==> src/rtl/fetch_queue_pkg.sv <==
// fetch_queue_pkg: shared widths and constants for the instruction prefetch queue
package fetch_queue_pkg;
    localparam int          ADDR_W_DEF = 32;
    localparam int          INST_W_DEF = 32;
    localparam int          PC_STEP    = 4;
    localparam logic [31:0] NOP_INST   = 32'h0;
endpackage

==> src/rtl/fetch_queue_fifo.sv <==
// fq_fifo: synchronous FIFO of packed words with occupancy count and synchronous clear
module fq_fifo
    import fetch_queue_pkg::*;
#(
    parameter int DEPTH = 4,
    parameter int W     = 64
) (
    input  logic                   clk,
    input  logic                   rst,
    input  logic                   clr,
    input  logic                   wr_en,
    input  logic [W-1:0]           wr_data,
    input  logic                   rd_en,
    output logic [W-1:0]           rd_data,
    output logic [$clog2(DEPTH):0] count,
    output logic                   full,
    output logic                   empty
);
    localparam int PW = $clog2(DEPTH);
    logic [W-1:0]  mem_q [DEPTH];
    logic [PW-1:0] wr_ptr_q, wr_ptr_d, rd_ptr_q, rd_ptr_d;
    logic [PW:0]   count_q, count_d;
    always_comb begin
        wr_ptr_d = clr ? '0 : wr_ptr_q + PW'(wr_en);
        rd_ptr_d = clr ? '0 : rd_ptr_q + PW'(rd_en);
        count_d  = clr ? '0 : count_q + (PW+1)'(wr_en) - (PW+1)'(rd_en);
    end
    always_ff @(posedge clk or posedge rst) begin
        if (rst) begin
            wr_ptr_q <= '0;
            rd_ptr_q <= '0;
            count_q  <= '0;
        end else begin
            wr_ptr_q <= wr_ptr_d;
            rd_ptr_q <= rd_ptr_d;
            count_q  <= count_d;
        end
    end
    // storage is intentionally left unreset; occupancy alone decides validity
    always_ff @(posedge clk) begin
        if (wr_en) mem_q[wr_ptr_q] <= wr_data;
    end
    assign rd_data = mem_q[rd_ptr_q];
    assign count   = count_q;
    assign full    = count_q == (PW+1)'(DEPTH);
    assign empty   = count_q == '0;
endmodule

==> src/rtl/fetch_queue.sv <==
// fetch_queue: instruction prefetch queue owning the fetch PC, with redirect flush
module fetch_queue
    import fetch_queue_pkg::*;
#(
    parameter int DEPTH  = 4,
    parameter int ADDR_W = ADDR_W_DEF,
    parameter int INST_W = INST_W_DEF
) (
    input  logic              clk,
    input  logic              rst,
    input  logic              redirect,
    input  logic [ADDR_W-1:0] redirect_pc,
    output logic [ADDR_W-1:0] imem_addr,
    input  logic [INST_W-1:0] imem_data,
    input  logic              deq_en,
    output logic              out_valid,
    output logic [INST_W-1:0] out_inst,
    output logic [ADDR_W-1:0] out_pc,
    output logic [ADDR_W-1:0] out_pc4,
    output logic              full
);
    localparam int W = ADDR_W + INST_W;
    logic [ADDR_W-1:0]      fetch_pc_q, fetch_pc_d;
    logic [W-1:0]           head;
    logic [$clog2(DEPTH):0] count;
    logic                   empty, do_deq, do_enq;
    always_comb begin
        do_deq     = deq_en & out_valid;
        do_enq     = ~redirect & (~full | do_deq);
        fetch_pc_d = redirect ? (redirect_pc & ~ADDR_W'(3)) :
                     do_enq   ? fetch_pc_q + ADDR_W'(PC_STEP) : fetch_pc_q;
    end
    always_ff @(posedge clk or posedge rst) begin
        if (rst) fetch_pc_q <= '0;
        else     fetch_pc_q <= fetch_pc_d;
    end
    fq_fifo #(.DEPTH(DEPTH), .W(W)) u_fifo (
        .clk     (clk),
        .rst     (rst),
        .clr     (redirect),
        .wr_en   (do_enq),
        .wr_data ({fetch_pc_q, imem_data}),
        .rd_en   (do_deq),
        .rd_data (head),
        .count   (count),
        .full    (full),
        .empty   (empty)
    );
    assign imem_addr = fetch_pc_q;
    assign out_valid = count != '0;
    assign out_inst  = empty ? INST_W'(NOP_INST) : head[INST_W-1:0];
    assign out_pc    = empty ? '0 : head[W-1:INST_W];
    assign out_pc4   = out_pc + ADDR_W'(PC_STEP);
endmodule

==> config.mk <==
export PLATFORM = ihp-sg13g2
export DESIGN_NAME = fetch_queue
export DESIGN_NICKNAME = d
export VERILOG_FILES = /design/src/rtl/fetch_queue_pkg.sv /design/src/rtl/fetch_queue_fifo.sv /design/src/rtl/fetch_queue.sv
export SDC_FILE = /design/constraint.sdc
export NUM_CORES = 1
export LEC_CHECK = 0
export BUFFER_PORTS_ARGS = -buffer_cell sg13g2_buf_4
export CAP_MARGIN = 40
export CORE_UTILIZATION = 40
export CTS_BUF_LIST = sg13g2_buf_4
export CTS_CLUSTER_SIZE = 7
export DETAILED_ROUTE_END_ITERATION = 8
export GPL_TIMING_DRIVEN = 0
export PLACE_DENSITY = 0.67
export SETUP_SLACK_MARGIN = 0.02
export SYNTH_ARGS = -nofsm -noshare
export SYNTH_HDL_FRONTEND = slang
export SYNTH_SLANG_ARGS = --single-unit
==> constraint.sdc <==
create_clock -name clk -period 3.9 [get_ports clk]
set_input_delay 0.585 -clock clk [delete_from_list [all_inputs] [get_ports clk]]
set_output_delay 0.585 -clock clk [all_outputs]
set_load 0.1 [all_outputs]
# --- Word-level counts from Yosys, hierarchy flattened ---
# Memory sizes are Yosys's and may differ from the RTL's.
# Cells that the tools add are included.
word_totals:
  ff_bits: 39
  mem_bits_rw: 256
  in_bits: 68
  output_inout_bits: 130
  elab_cells: 29
  mem_count: 1
memory_table:
  columns: ["memory", "words", "width", "rd", "rd_ports_with_merged_regs", "write_ports", "line_no", "source"]
  rows:
  - ["u_fifo.mem_q", 4, 64, 1, 0, 1, "fetch_queue_fifo.sv:20", "logic [W-1:0] mem_q [DEPTH];"]
classes:
  addsub: 6
  eq_ne: 1
  mux: 9
  bitwise: 5
  n_reduce_logical: 3
op_table:
  columns: ["operator", "count"]
  rows:
  - ["$mux W32", 4]
  - ["$add A32 B3 Y32 const B", 2]
  - ["$add A2 B1 Y2", 2]
  - ["$mux W2", 2]
  - ["$add A3 B1 Y3", 1]
  - ["$eq A3 B3 Y1 const B", 1]
  - ["$logic_not A3 Y1", 1]
  - ["$mux W3", 1]
  - ["$reduce_bool A3 Y1", 1]
  - ["$sub A3 B1 Y3", 1]
  - ["$and A1 B1 Y1", 2]
  - ["$mux W1", 2]
  - ["$not A1 Y1", 2]
  - ["$reduce_bool A2 Y1", 1]
  - ["$or A1 B1 Y1", 1]

# --- Depth between registers and ports, before layout ---
# Gate-level depths: netlist of the first run.
logic_depth:
  ltp_word: 7
  ltp_mapped: 12
  depth_no_buf: 8

# --- Hierarchy ---
# From an unflattened synthesis of the first run, not the netlist that was laid out.
hier_totals:
  cells_unflattened: 1047
  hier_area_um2: 26671.5
by_module_without_submodules:
  columns: ["module", "n_inst", "cells_each", "area_per_inst_um2", "seq_area_each_um2"]
  rows:
  - ["fq_fifo", 1, 664, 21662.1, 12884.1]
  - ["fetch_queue", 1, 383, 5009.4, 1469.7]

# --- Worst setup path before layout of the first run ---
# OpenSTA, ideal clock, no wires.
synth_path:
  kind: "flip-flop to output port"
  start: "reg u_fifo.rd_ptr_q[0]"
  end: "out out_pc4[28]"
  arrival_time_ns: 2.932
  t_required_ns: 3.315
  path_slack_ns: 0.383
  stages_incl_launch_ff: 10
  n_path_buf: 5
  cell_sequence: "dfrbpq_1 -> buf_16 -> buf_8 -> buf_8 -> buf_4 -> buf_8 -> and2_1 -> a21oi_1 -> a221oi_1 -> xnor2_1"
synth_between:
  elab_chain_len: 3
synth_rtl:
  columns: ["item", "line_no", "source"]
  rows:
  - ["from (decl)", "fetch_queue_fifo.sv:21", "logic [PW-1:0] wr_ptr_q, wr_ptr_d, rd_ptr_q, rd_ptr_d;"]
  - ["from (signal assigned)", "fetch_queue_fifo.sv:35", "rd_ptr_q <= rd_ptr_d;"]
  - ["$mem_v2 Z4 W64", null, null]
  - ["$mux W32", "fetch_queue.sv:52", "assign out_pc = empty ? '0 : head[W-1:INST_W];"]
  - ["via out_pc[28]", "fetch_queue.sv:18", "output logic [ADDR_W-1:0] out_pc,"]
  - ["$add A32 B3 Y32", "fetch_queue.sv:53", "assign out_pc4 = out_pc + ADDR_W'(PC_STEP);"]
  - ["to (decl)", "fetch_queue.sv:19", "output logic [ADDR_W-1:0] out_pc4,"]
# The timed path passes the listed nets, and every way through them passes these cells.

# --- Final worst setup path of the first run ---
layout_path:
  start: "reg u_fifo.rd_ptr_q[1]"
  end: "out out_pc4[10]"
layout_between:
  elab_chain_len: 3
layout_rtl:
  columns: ["item", "line_no"]
  rows:
  - ["$mem_v2 Z4 W64", null]
  - ["$mux W32", "fetch_queue.sv:52"]
  - ["$add A32 B3 Y32", "fetch_queue.sv:53"]
# Every way passes these cells.

==> results of run 1 <==
==> power breakdown <==
part           internal [mW]  switching, mW
Clock                  0.645          0.760
Combinational           1.23           1.72
Sequential              5.15          0.395
==> cells in the final DEF (no fill, tap or decap), drive strengths merged <==
master  count
buf       440
dfrbpq    285
mux2      257
tiehi     248
and2       66
nand2      65
mux4       62
inv        62
o21ai      41
nand3      38
nor2       31
xnor2      30
xor2       24
nand4      20
nor3       17
nor4       14
a21oi      13
nand3b      8
and3        8
and4        6
a221oi      6
tielo       6
or2         6
nor2b       5
or3         5
or4         3
nand2b      3
a22oi       2
a21o        1
==> cell families (layout without fill, tap and decap cells) <==
logic type | after synthesis | in the layout | synth area share
mux | 319 | 319 | 0.265
compound gates | 63 | 63 | 0.0230
buf+inv | 138 | 502 | 0.0500
flops | 285 | 285 | 0.526
simple gates | 295 | 295 | 0.106
other cells | 2 | 254 | 0.000547
xor+xnor | 54 | 54 | 0.0296
==> per-layer routing <==
| metal | global-route usage | wire length (um) | vias to the layer above | share of wire |
|---|---|---|---|---|
| Metal1 | - | - | 5363 | - |
| Metal2 | 0.224 | 32100 | 4881 | 0.50 |
| Metal3 | 0.162 | 29700 | 194 | 0.47 |
| Metal4 | 0.00550 | 1810 | 9 | 0.028 |
| Metal5 | 0 | 91 | - | 0.0014 |
==> critical path: cells and delay by family (launching register included) <==
kind / cells / cell delay, ns
AOI/OAI and AO/OA: 2 / 0.29
DFF: 1 / 0.31
and+or+nand+nor: 2 / 0.26
buffers and inverters: 9 / 1.81
==> state kept, by name, indices dropped and copies added, names as in the netlist <==
| name | cells |
|---|---|
| u_fifo.rd_ptr_q | 2 |
| u_fifo.wr_ptr_q | 2 |
| imem_addr | 30 |
| u_fifo.count | 3 |
| u_fifo.mem_q | 248 |
==> stage by stage <==
stage	utilization	setup WS, ns	TNS (ns)	hold WS, ns
CTS	0.504	0.0246	0	0.291
global placement	0.478	1.42	0	0.273
finish	0.504	0.192	0	0.291
floorplan	-	0.383	0	0.261
detailed placement	0.486	-0.0287	-0.109	0.278
global route	0.504	0.0422	0	0.278
==> cell type report <==
class	count	area, um^2	share of cell area
flip-flops and latches	285	14000	0.426
inverters	23	145	0.00443
plain buffers	115	1180	0.0360
multi-input cells	731	11200	0.342
repair buffers	260	3270	0.0996
clock buffers	65	943	0.0288
tie cells	254	1840	0.0562
clock inverters	39	227	0.00692
==> how the worst max path moves through the flow <==
| stage | from | endpoint | slack, ns | depth (start not counted) |
|---|---|---|---|---|
| 2_1_floorplan | u_fifo.rd_ptr_q[0] | out_pc4[28] | 0.38 | 9 |
| 3_3_place_gp | u_fifo.rd_ptr_q[1] | out_pc4[31] | 1.42 | 9 |
| 3_5_place_dp | u_fifo.rd_ptr_q[0] | out_inst[17] | -0.03 | 14 |
| 4_1_cts | u_fifo.rd_ptr_q[0] | out_inst[17] | 0.02 | 14 |
| 5_1_grt | u_fifo.rd_ptr_q[1] | out_inst[24] | 0.04 | 13 |
| 6_report | u_fifo.rd_ptr_q[1] | out_pc4[10] | 0.19 | 13 |
==> what timing repair did <==
item,in CTS,in global routing
setup endpoints to repair,41,36
cloned,0,0
gates resized for setup,8,4
==> qor.txt, run 1 <==
CTS Buf Count -> 63
Total Power -> 9.91 mW
Max VDD drop -> 6000 uV
Pwr Density -> 302 nW/um^2
run status -> completed
tap cells -> 0
Non-Filler Instances -> 1,772
Synth-to-Final Area Change -> 23.6%
worst reg2reg path depth -> 13
crit path kind -> flip-flop to output pin
Clock Sinks -> 285
dpl cell area -> 31,600 um^2
Syn Std Cell Area -> 26,500 um^2
Synth Flop Type -> dfrbpq_1
Port Buffers -> 187
Slew Limit Fails -> 0
Tcrit/Tclk final -> 0.951
Fin. Hold Viols -> 0
Synth area leaders -> dfrbpq_1 53%, mux2_1 18%, mux4_1 8.9%, and2_1 2.2%, buf_1 1.8%
chip height -> 293 um
Final Instance Area -> 32,800 um^2
synthesized area per cell -> 22.9 um^2
initial antenna violation count -> 0
post-synth top area share -> 0.526
global-route wire length before repair -> 91,800 um
setup violators final -> 0
grt ovf -> 0
Leak -> 2220 nW
DR pass1 iterations -> 5
# IOs -> 198
global-route usage over all layers -> 0.0965
RSZ-0062 raised after global routing -> false
Ys Warns -> 1
Via Count -> 10,400
Max-cap violations -> 0
Total Wirelength -> 63,700 um
relative slew slack -> 0.782
GP Congestion -> 0.525
clock buffer depth -> 3
FF-to-FF setup slack -> 1.68 ns
Synth top cells by count -> 285 x dfrbpq_1, 257 x mux2_1, 65 x and2_1, 65 x buf_1, 65 x nand2_1
placed wire-length estimate -> 50,500 um
largest net degree at the start of global routing -> 9
Skew-Pair Late Insertion Delay -> 0.43 ns
Initial DRC Count -> 526
Seq/Total Area, Yosys -> 0.526
Die Area -> 85,600 um^2
synthesized instance count -> 1,156
DRC -> 0
Worst-path clk slew -> 0.05 ns
crit path time final -> 3.71 ns
Setup crit end kind -> output pin
Worst Tran Pin Value -> 0.548 ns
hold bufs inserted after CTS -> 0
Core Region -> 65,000 um^2
CP max stage cell -> buf_1
htree depth -> 3
fmax -> 270 MHz
most frequent cell after synthesis -> dfrbpq_1
Yosys top cell by area -> dfrbpq_1
setup bufs post-CTS -> 0
Distinct cells, synth -> 42
placed cells -> 1,668
reg2reg end -> u_fifo.rd_ptr_q[1]
Reg2Reg Launch Point -> u_fifo.rd_ptr_q[0]
Hold Crit Class -> flip-flop to flip-flop
vias in the first global route -> 11,300
Final Skew -> 0.0319 ns
Initial Util -> 0.408
die span in x -> 293 um
Inserted Diodes -> 0
Filler cells -> 3,630
share of cells above drive strength 1 -> 0.192
synthesized flop and latch total -> 285
Final #Nets -> 1,801
Critical Path RT -> 3.31 ns
TritonCTS clock tree -> done
CP Max Fanout -> 8
WHS Path Cells -> 2
vias per cell -> 5.90
post-route ant nets -> 0
CP startpoint kind -> flip-flop
CP max stage delay -> 0.33 ns
max-fanout violation count -> 0
Critical Path, Cell by Cell -> buf_8, buf_2, buf_2, buf_1, buf_2, buf_2, buf_2, buf_1, nor3_1, a21oi_1, nand3b_1, o21ai_1, buf_4
Hold Path End -> u_fifo.mem_q[3][55]
crit path DAT -> 3.12 ns
Avg WL per Cell -> 35.9 um
row cnt -> 67
clock root buffer -> buf_4
Worst Min Path Start -> u_fifo.mem_q[3][55]
Most common cell on crit path -> buf_2
No activity file was read; power rests on OpenSTA's default activity.
==> run 2: changes to the inputs <==
--- a/config.mk
+++ b/config.mk
@@ -5,14 +5,14 @@
 export SDC_FILE = /design/constraint.sdc
 export NUM_CORES = 1
 export LEC_CHECK = 0
-export BUFFER_PORTS_ARGS = -buffer_cell sg13g2_buf_4
 export CAP_MARGIN = 40
 export CORE_UTILIZATION = 40
 export CTS_BUF_LIST = sg13g2_buf_4
 export CTS_CLUSTER_SIZE = 7
 export DETAILED_ROUTE_END_ITERATION = 8
+export DONT_BUFFER_PORTS = 1
 export GPL_TIMING_DRIVEN = 0
-export PLACE_DENSITY = 0.67
+export PLACE_DENSITY = 0.63
 export SETUP_SLACK_MARGIN = 0.02
 export SYNTH_ARGS = -nofsm -noshare
 export SYNTH_HDL_FRONTEND = slang
==> constraint.sdc (replaced) <==
create_clock -name clk -period 3.7 [get_ports clk]
set_input_delay 0.555 -clock clk [delete_from_list [all_inputs] [get_ports clk]]
set_output_delay 0.555 -clock clk [all_outputs]
set_load 0.01 [all_outputs]
==> run 2 against run 1 <==
  * Sequential share of layout area grew 3.8 points
  * Critical path depth is the same
  * Die area is the same
  * Global-route usage shrank 0.16 points
  * Combinational power shrank 39%
  * Power shrank 7.4%
  * Worst hold slack lost 0.066 ns
  * First-iteration DRC count shrank 14%
  * Highest routed layer unchanged
  * Flip-flop and latch count is the same
  * Clock power grew 6%
  * Clock-buffer cell count is the same
  * Clock skew grew 0.0064 ns
  * Largest cell class unchanged
==> qor.txt, run 2 (synthesized netlist as in run 1, its figures left out) <==
sequential cell fraction of total power -> 0.640 (was 0.560)
CP startpoint kind -> flip-flop (unchanged)
WHS Path Cells -> 2 (unchanged)
die span in x -> 293 um (unchanged)
commonest non-fill, non-tap cells in the layout -> 285 x dfrbpq_1, 257 x mux2_1, 248 x tiehi, 124 x buf_1, 76 x buf_4 (was 285 x dfrbpq_1, 263 x buf_4, 257 x mux2_1, 248 x tiehi, 126 x buf_1)
Pwr Density -> 305 nW/um^2 (was 302 nW/um^2)
Clock Sinks -> 285 (unchanged)
worst reg2reg path depth -> 9 (was 13)
Initial Util -> 0.408 (unchanged)
crit path DAT -> 2.91 ns (was 3.12 ns)
highest routed layer -> Metal5 (unchanged)
Critical Path RT -> 3.14 ns (was 3.31 ns)
Leak -> 2340 nW (was 2220 nW)
crit path time final -> 3.47 ns
max-fanout violation count -> 0 (unchanged)
CTS Buf Count -> 62 (was 63)
global-route wire length before repair -> 89,200 um (was 91,800 um)
Skew-Pair Late Insertion Delay -> 0.43 ns (about the same)
Total Wirelength -> 62,700 um (was 63,700 um)
hold bufs inserted after CTS -> 0 (unchanged)
GP Congestion -> 0.502 (was 0.525)
fmax -> 288 MHz
DR pass1 iterations -> 5 (unchanged)
Final Skew -> 0.0383 ns (was 0.0319 ns)
grt ovf -> 0 (unchanged)
TritonCTS clock tree -> done (unchanged)
CP Max Fanout -> 8 (unchanged)
htree depth -> 3 (unchanged)
worst hold slack -> 0.224 ns (was 0.291 ns)
# IOs -> 198 (unchanged)
post-route ant nets -> 0 (unchanged)
Finished Core Util -> 0.463 (was 0.504)
Fin. Hold Viols -> 0 (unchanged)
Metal4 wire len -> 1500 um (was 1810 um)
NetSw -> 2.06 mW (was 2.88 mW)
row cnt -> 67 (unchanged)
Biggest register -> u_fifo.mem_q (unchanged)
most common cell after layout, fill and taps aside -> dfrbpq_1 (unchanged)
relative slew slack -> 0.778 (was 0.782)
global-route usage over all layers -> 0.0949 (was 0.0965)
Final #Nets -> 1,613 (was 1,801)
WL Metal2 -> 31,700 um (was 32,100 um)
setup bufs post-CTS -> 0 (unchanged)
Combinational Power Share -> 0.197 (was 0.298)
crit path kind -> flip-flop to output pin (unchanged)
Worst-path clk slew -> 0.05 ns (about the same)
Initial DRC Count -> 450 (was 526)
Tcrit/Tclk final -> 0.937
Synth-to-Final Area Change -> 13.5% (was 23.6%)
clock buffer depth -> 3 (unchanged)
DRC -> 0 (unchanged)
vias per cell -> 6.18 (was 5.90)
largest net degree at the start of global routing -> 9 (unchanged)
Worst Tran Pin Value -> 0.556 ns (was 0.548 ns)
setup_tns -> 0 ns (unchanged)
Core Region -> 65,000 um^2 (unchanged)
Avg WL per Cell -> 39.6 um (was 35.9 um)
clock root buffer -> buf_4 (unchanged)
Via Count -> 9,787 (was 10,400)
Slew Limit Fails -> 0 (unchanged)
vias in the first global route -> 10,500 (was 11,300)
run status -> completed (unchanged)
Sw Share -> 0.225 (was 0.290)
Max-cap violations -> 0 (unchanged)
max FFs per register -> 248 (unchanged)
placed cells -> 1,481 (was 1,668)
Hold Crit Class -> input pin to flip-flop (was flip-flop to flip-flop)
Port Buffers -> 0 (was 187)
tap cells -> 0 (unchanged)
WL Metal3 -> 29,400 um (was 29,700 um)
setup violators final -> 0 (unchanged)
Non-Filler Instances -> 1,583 (was 1,772)
Inserted Diodes -> 0 (unchanged)
placed wire-length estimate -> 49,200 um (was 50,500 um)
P_int -> 7.11 mW (was 7.03 mW)
share of cells above drive strength 1 -> 0.103 (was 0.192)
initial antenna violation count -> 0 (unchanged)
RSZ-0062 raised after global routing -> false (unchanged)
Max VDD drop -> 2410 uV (was 6000 uV)
Clk network pwr share -> 0.164 (was 0.142)
chip height -> 293 um (unchanged)
Die Area -> 85,600 um^2 (unchanged)
Setup crit end kind -> output pin (unchanged)
-- run 2: critical path, stage by stage, from the launching register on --
cell	delay [ns]
dfrbpq_1	0.22
buf_16	0.11
buf_8	0.08
buf_2	0.18
buf_8	0.13
buf_2	0.17
buf_4	0.15
buf_2	0.19
buf_4	0.17
buf_2	0.26
buf_4	0.20
buf_2	0.23
mux4_1	0.28
and2_1	0.14
-- run 2: metrics by stage --
stage / worst slack (ns) / total power [mW] / area (um^2)
6_report: 0.231 / 9.17 / 30100
4_1_cts: 0.0263 / 9.20 / 30100
3_3_place_gp: 1.26 / 7.62 / 28400
5_1_grt: 0.0563 / 9.55 / 30100
2_1_floorplan: 1.81 / 7.14 / 28400
3_5_place_dp: -0.215 / 7.72 / 28900
-- run 2: power groups by stage --
stage | clock (mW) | combinational, mW | sequential (mW)
4_1_cts | 1.51 | 1.81 | 5.87
3_5_place_dp | 0 | 1.80 | 5.92
6_report | 1.50 | 1.81 | 5.87
3_3_place_gp | 0 | 1.72 | 5.89
5_1_grt | 1.65 | 1.95 | 5.95
2_1_floorplan | 0 | 1.41 | 5.74
-- run 2: layout make-up --
| class | instances | area, um^2 |
|---|---|---|
| Multi-Input combinational cell | 731 | 11200 |
| Clock buffer | 65 | 943 |
| Tie cell | 254 | 1840 |
| Timing Repair Buffer | 73 | 555 |
| Fill cell | 3751 | 34900 |
| Inverter | 23 | 145 |
| Sequential cell | 285 | 14000 |
| Buffer | 115 | 1180 |
| Clock inverter | 37 | 240 |
-- run 2: path summary, 6_finish.rpt --
| check | start | endpoint | slack [ns] |
|---|---|---|---|
| worst max-delay path | u_fifo.rd_ptr_q[0] | out_inst[20] | 0.23 |
| worst min-delay path | redirect_pc[8] | imem_addr[8] | 0.22 |
| worst max register to register | u_fifo.count[2] | u_fifo.mem_q[3][62] | 1.64 |
| worst min register to register | u_fifo.mem_q[3][55] | u_fifo.mem_q[3][55] | 0.30 |
| max in group asynchronous | rst | imem_addr[25] | 2.34 |
| min in group asynchronous | rst | imem_addr[15] | 0.63 |
-- run 2: repair_timing --
action	4_1_cts	5_1_grt
pin swaps	1	1
resized for setup	9	6
endpoints found under the setup margin	51	36
-- run 2: routing by layer --
metal   track usage  vias up
Metal5            0        -
Metal4      0.00225        6
Metal3        0.161      174
Metal2        0.221     4629
Metal1            -     4978
==> run 3: changes to the inputs <==
--- a/config.mk
+++ b/config.mk
@@ -5,14 +5,17 @@
 export SDC_FILE = /design/constraint.sdc
 export NUM_CORES = 1
 export LEC_CHECK = 0
+export ABC_AREA = 1
 export CAP_MARGIN = 40
+export CELL_PAD_IN_SITES_DETAIL_PLACEMENT = 0
+export CELL_PAD_IN_SITES_GLOBAL_PLACEMENT = 1
 export CORE_UTILIZATION = 40
 export CTS_BUF_LIST = sg13g2_buf_4
 export CTS_CLUSTER_SIZE = 7
 export DETAILED_ROUTE_END_ITERATION = 8
 export DONT_BUFFER_PORTS = 1
 export GPL_TIMING_DRIVEN = 0
-export PLACE_DENSITY = 0.63
+export PLACE_DENSITY = 0.81
 export SETUP_SLACK_MARGIN = 0.02
 export SYNTH_ARGS = -nofsm -noshare
 export SYNTH_HDL_FRONTEND = slang
==> run 3 against run 2 <==
  * Non-clock buffer count grew 94
  * Flip-flop and latch count stayed put
  * Largest cell class unchanged
  * Critical path depth rose by 14
  * Highest routed layer unchanged
  * Clock power is essentially flat
  * Power fell by 13%
  * Fmax is 0.85% lower
  * Combinational power shrank 32%
  * Clock-buffer cell count unchanged
  * Final cell count up 41%
  * Worst setup slack got worse by 0.030 ns
  * Sequential power fell by 9.7%
==> qor.txt, run 3 <==
max FFs per register -> 248 (unchanged)
chip height -> 289 um (was 293 um)
Final #Nets -> 2,263 (was 1,613)
share of cells above drive strength 1 -> 0.0709 (was 0.103)
largest net degree at the start of global routing -> 9 (unchanged)
Synth Flop Type -> dfrbpq_1 (unchanged)
max-fanout violation count -> 0 (unchanged)
global-route wire length before repair -> 101,000 um (was 89,200 um)
CP max stage cell -> dfrbpq_1 (was mux4_1)
Most common cell on crit path -> buf_1 (was buf_2)
Pwr Density -> 266 nW/um^2 (was 305 nW/um^2)
reg2reg end -> imem_addr[30] (was u_fifo.mem_q[3][62])
Avg WL per Cell -> 31.4 um (was 39.6 um)
Skew-Pair Late Insertion Delay -> 0.41 ns (was 0.43 ns)
die span in x -> 289 um (was 293 um)
most common cell after layout, fill and taps aside -> o21ai_1 (was dfrbpq_1)
largest family of logic cells by synthesized area -> compound AO/OA/AOI/OAI gates (was multiplexers)
Finished Core Util -> 0.476 (was 0.463)
Critical Path RT -> 3.14 ns (about the same)
Filler cells -> 3,829 (was 3,751)
CP startpoint kind -> flip-flop (unchanged)
synthesized instance count -> 1,734 (was 1,156)
Initial DRC Count -> 871 (was 450)
Hold Crit Class -> input pin to flip-flop (unchanged)
Setup crit end kind -> output pin (unchanged)
Total Wirelength -> 70,000 um (was 62,700 um)
Final Instance Area -> 30,100 um^2 (about the same)
crit path DAT -> 2.94 ns (was 2.91 ns)
DRC -> 0 (unchanged)
WP depth -> 27 (was 13)
Port Buffers -> 0 (unchanged)
Via Count -> 13,200 (was 9,787)
# IOs -> 198 (unchanged)
Synth area leaders -> dfrbpq_1 54%, o21ai_1 13%, nand2_1 9.2%, a21oi_1 6.1%, inv_1 4.6% (was dfrbpq_1 53%, mux2_1 18%, mux4_1 8.9%, and2_1 2.2%, buf_1 1.8%)
RSZ-0062 raised after global routing -> true (was false)
Synth-to-Final Area Change -> 16.6% (was 13.5%)
CP Max Fanout -> 8 (unchanged)
setup violators final -> 0 (unchanged)
initial antenna violation count -> 0 (unchanged)
Critical path buffers and inverters -> 20 (was 11)
Fin. Hold Viols -> 0 (unchanged)
XOR/XNOR Fraction of Synth Area -> 0.0197 (was 0.0296)
complex-gate fraction of the synthesized area -> 0.207 (was 0.0230)
DR pass1 iterations -> 5 (unchanged)
Max-cap violations -> 0 (unchanged)
commonest non-fill, non-tap cells in the layout -> 380 x o21ai_1, 325 x nand2_1, 285 x dfrbpq_1, 248 x tiehi, 236 x buf_1 (was 285 x dfrbpq_1, 257 x mux2_1, 248 x tiehi, 124 x buf_1, 76 x buf_4)
Reg2Reg Launch Point -> imem_addr[4] (was u_fifo.count[2])
relative slew slack -> 0.780 (was 0.778)
Distinct cells, synth -> 31 (was 42)
GP Congestion -> 0.567 (was 0.502)
setup_tns -> 0 ns (unchanged)
Clock Sinks -> 285 (unchanged)
crit path to -> out_pc4[10] (was out_inst[20])
crit path from -> u_fifo.rd_ptr_q[0] (unchanged)
synthesized area per cell -> 14.9 um^2 (was 22.9 um^2)
worst reg2reg path depth -> 14 (was 9)
placed wire-length estimate -> 54,600 um (was 49,200 um)
row cnt -> 66 (was 67)
Tcrit/Tclk final -> 0.946 (was 0.937)
Final Skew -> 0.0267 ns (was 0.0383 ns)
vias per cell -> 5.94 (was 6.18)
post-synthesis simple-gate area fraction -> 0.144 (was 0.106)
Inserted Diodes -> 0 (unchanged)
clock buffer depth -> 3 (unchanged)
FF-to-FF setup slack -> 0.85 ns (was 1.64 ns)
post-synth top area share -> 0.541 (was 0.526)
Ys Warns -> 1 (unchanged)
Leak -> 2180 nW (was 2340 nW)
mux contribution to synthesized area -> 0 (was 0.265)
Biggest register -> u_fifo.mem_q (unchanged)
Syn Std Cell Area -> 25,800 um^2 (was 26,500 um^2)
htree depth -> 3 (unchanged)
Initial Util -> 0.408 (about the same)
Seq/Total Area, Yosys -> 0.541 (was 0.526)
grt ovf -> 0 (unchanged)
crit path kind -> flip-flop to output pin (unchanged)
tap cells -> 0 (unchanged)
synthesized flop and latch total -> 285 (unchanged)
Worst Tran Pin Value -> 0.551 ns (was 0.556 ns)
CP max stage delay -> 0.22 ns (was 0.28 ns)
Worst-path clk slew -> 0.05 ns (about the same)
CTS Buf Count -> 60 (was 62)
Metal4 wire len -> 3200 um (was 1500 um)
global-route usage over all layers -> 0.106 (was 0.0949)
dpl cell area -> 28,500 um^2 (was 28,900 um^2)
Synth top cells by count -> 380 x o21ai_1, 327 x nand2_1, 285 x dfrbpq_1 (was 285 x dfrbpq_1, 257 x mux2_1, 65 x and2_1, 65 x buf_1, 65 x nand2_1)
WL Metal3 -> 31,800 um (was 29,400 um)
Max VDD drop -> 4500 uV (was 2410 uV)
clock root buffer -> buf_4 (unchanged)
Die Area -> 83,600 um^2 (was 85,600 um^2)
post-route ant nets -> 0 (unchanged)
run status -> completed (unchanged)
fmax -> 286 MHz (was 288 MHz)
crit path time final -> 3.50 ns (was 3.47 ns)
Core Region -> 63,200 um^2 (was 65,000 um^2)
CP top delay family -> buffers and inverters (unchanged)
most frequent cell after synthesis -> o21ai_1 (was dfrbpq_1)
vias in the first global route -> 13,100 (was 10,500)
Slew Limit Fails -> 0 (unchanged)
TritonCTS clock tree -> done (unchanged)
WL Metal2 -> 34,900 um (was 31,700 um)
Yosys top cell by area -> dfrbpq_1 (unchanged)
## run 3: cell types whose count changed after synthesis, sizes merged, moves of 20 or more
cell | previous run | this run
inv | 23 | 219
mux2 | 257 | 0
nand2 | 65 | 329
mux4 | 62 | 0
a22oi | 2 | 27
o21ai | 41 | 380
buf | 115 | 135
and2 | 66 | 2
a21oi | 13 | 174
nor2 | 31 | 63
## run 3: routing by layer
metal	global-route usage	part of all wire	vias up
Metal5	0	0.00014	-
Metal4	0.00321	0.046	2
Metal3	0.173	0.46	449
Metal2	0.259	0.50	6181
Metal1	-	-	6601
## run 3: report_power, final
| group | internal [mW] | total (mW) | switching [mW] |
|---|---|---|---|
| Combinational | 0.403 | 1.23 | 0.826 |
| Sequential | 5.09 | 5.30 | 0.216 |
| Clock | 0.679 | 1.49 | 0.809 |
| Total | 6.17 | 8.02 | 1.85 |
## run 3: layout make-up
class                           count  area (um^2)  area share
Buffer                            135         1060      0.0352
Clock buffer                       65          943      0.0313
Clock inverter                     31          201     0.00669
Inverter                          219         1230      0.0407
Multi-Input combinational cell   1093         9650       0.320
Sequential cell                   285        14000       0.464
Tie cell                          254         1840      0.0612
Timing Repair Buffer              147         1230      0.0409
## run 3: worst reg2reg max path: stages, from the launching register on
cell      delay, ns
dfrbpq_1       0.26
inv_1          0.14
nor2_1         0.14
nand2_1        0.16
nor2_2         0.12
nand3_1        0.21
nor3_1         0.22
nand4_1        0.26
nor3_2         0.18
nand4_1        0.29
nor3_2         0.24
nand2_1        0.16
o21ai_1        0.14
nand3_1        0.16
nand2_1        0.06
## run 3: cells by family (layout without fill, tap and decap cells)
family | Yosys count | after routing
DFF | 285 | 285
buffers and inverters | 354 | 597
AOI/OAI and AO/OA | 583 | 583
xor gates and xnor gates | 35 | 35
and+or+nand+nor | 475 | 475
other | 2 | 254
## run 3: how the worst min path moves through the flow
stage | startpoint | endpoint | slack [ns] | cells past startpoint
6_report | imem_data[17] | u_fifo.mem_q[2][17] | 0.24 | 2
3_3_place_gp | u_fifo.mem_q[3][36] | u_fifo.mem_q[3][36] | 0.28 | 2
4_1_cts | imem_data[17] | u_fifo.mem_q[2][17] | 0.22 | 2
5_1_grt | imem_data[19] | u_fifo.mem_q[2][19] | 0.18 | 2
2_1_floorplan | u_fifo.count[2] | u_fifo.count[2] | 0.26 | 1
3_5_place_dp | u_fifo.mem_q[1][36] | u_fifo.mem_q[1][36] | 0.28 | 2
## run 3: repair_timing
| action | CTS | global route |
|---|---|---|
| hold buffers | 0 | 0 |
| pin swaps | 6 | 6 |
| endpoints found under the setup margin | 51 | 42 |
| setup buffers | 11 | 21 |
| resized for setup | 38 | 26 |
| gates cloned | 0 | 0 |
## run 3: per-stage QoR
| stage | hold slack, ns | worst slack, ns | cells | total power [mW] |
|---|---|---|---|---|
| floorplan | 0.262 | 1.21 | 1986 | 6.11 |
| global placement | 0.277 | 0.147 | 1986 | 6.43 |
| detailed placement | 0.281 | -0.450 | 2101 | 6.54 |
| CTS | 0.219 | 0.0293 | 2208 | 8.00 |
| global route | 0.185 | -0.0362 | 2229 | 8.34 |
| finish | 0.235 | 0.202 | 2229 | 8.02 |
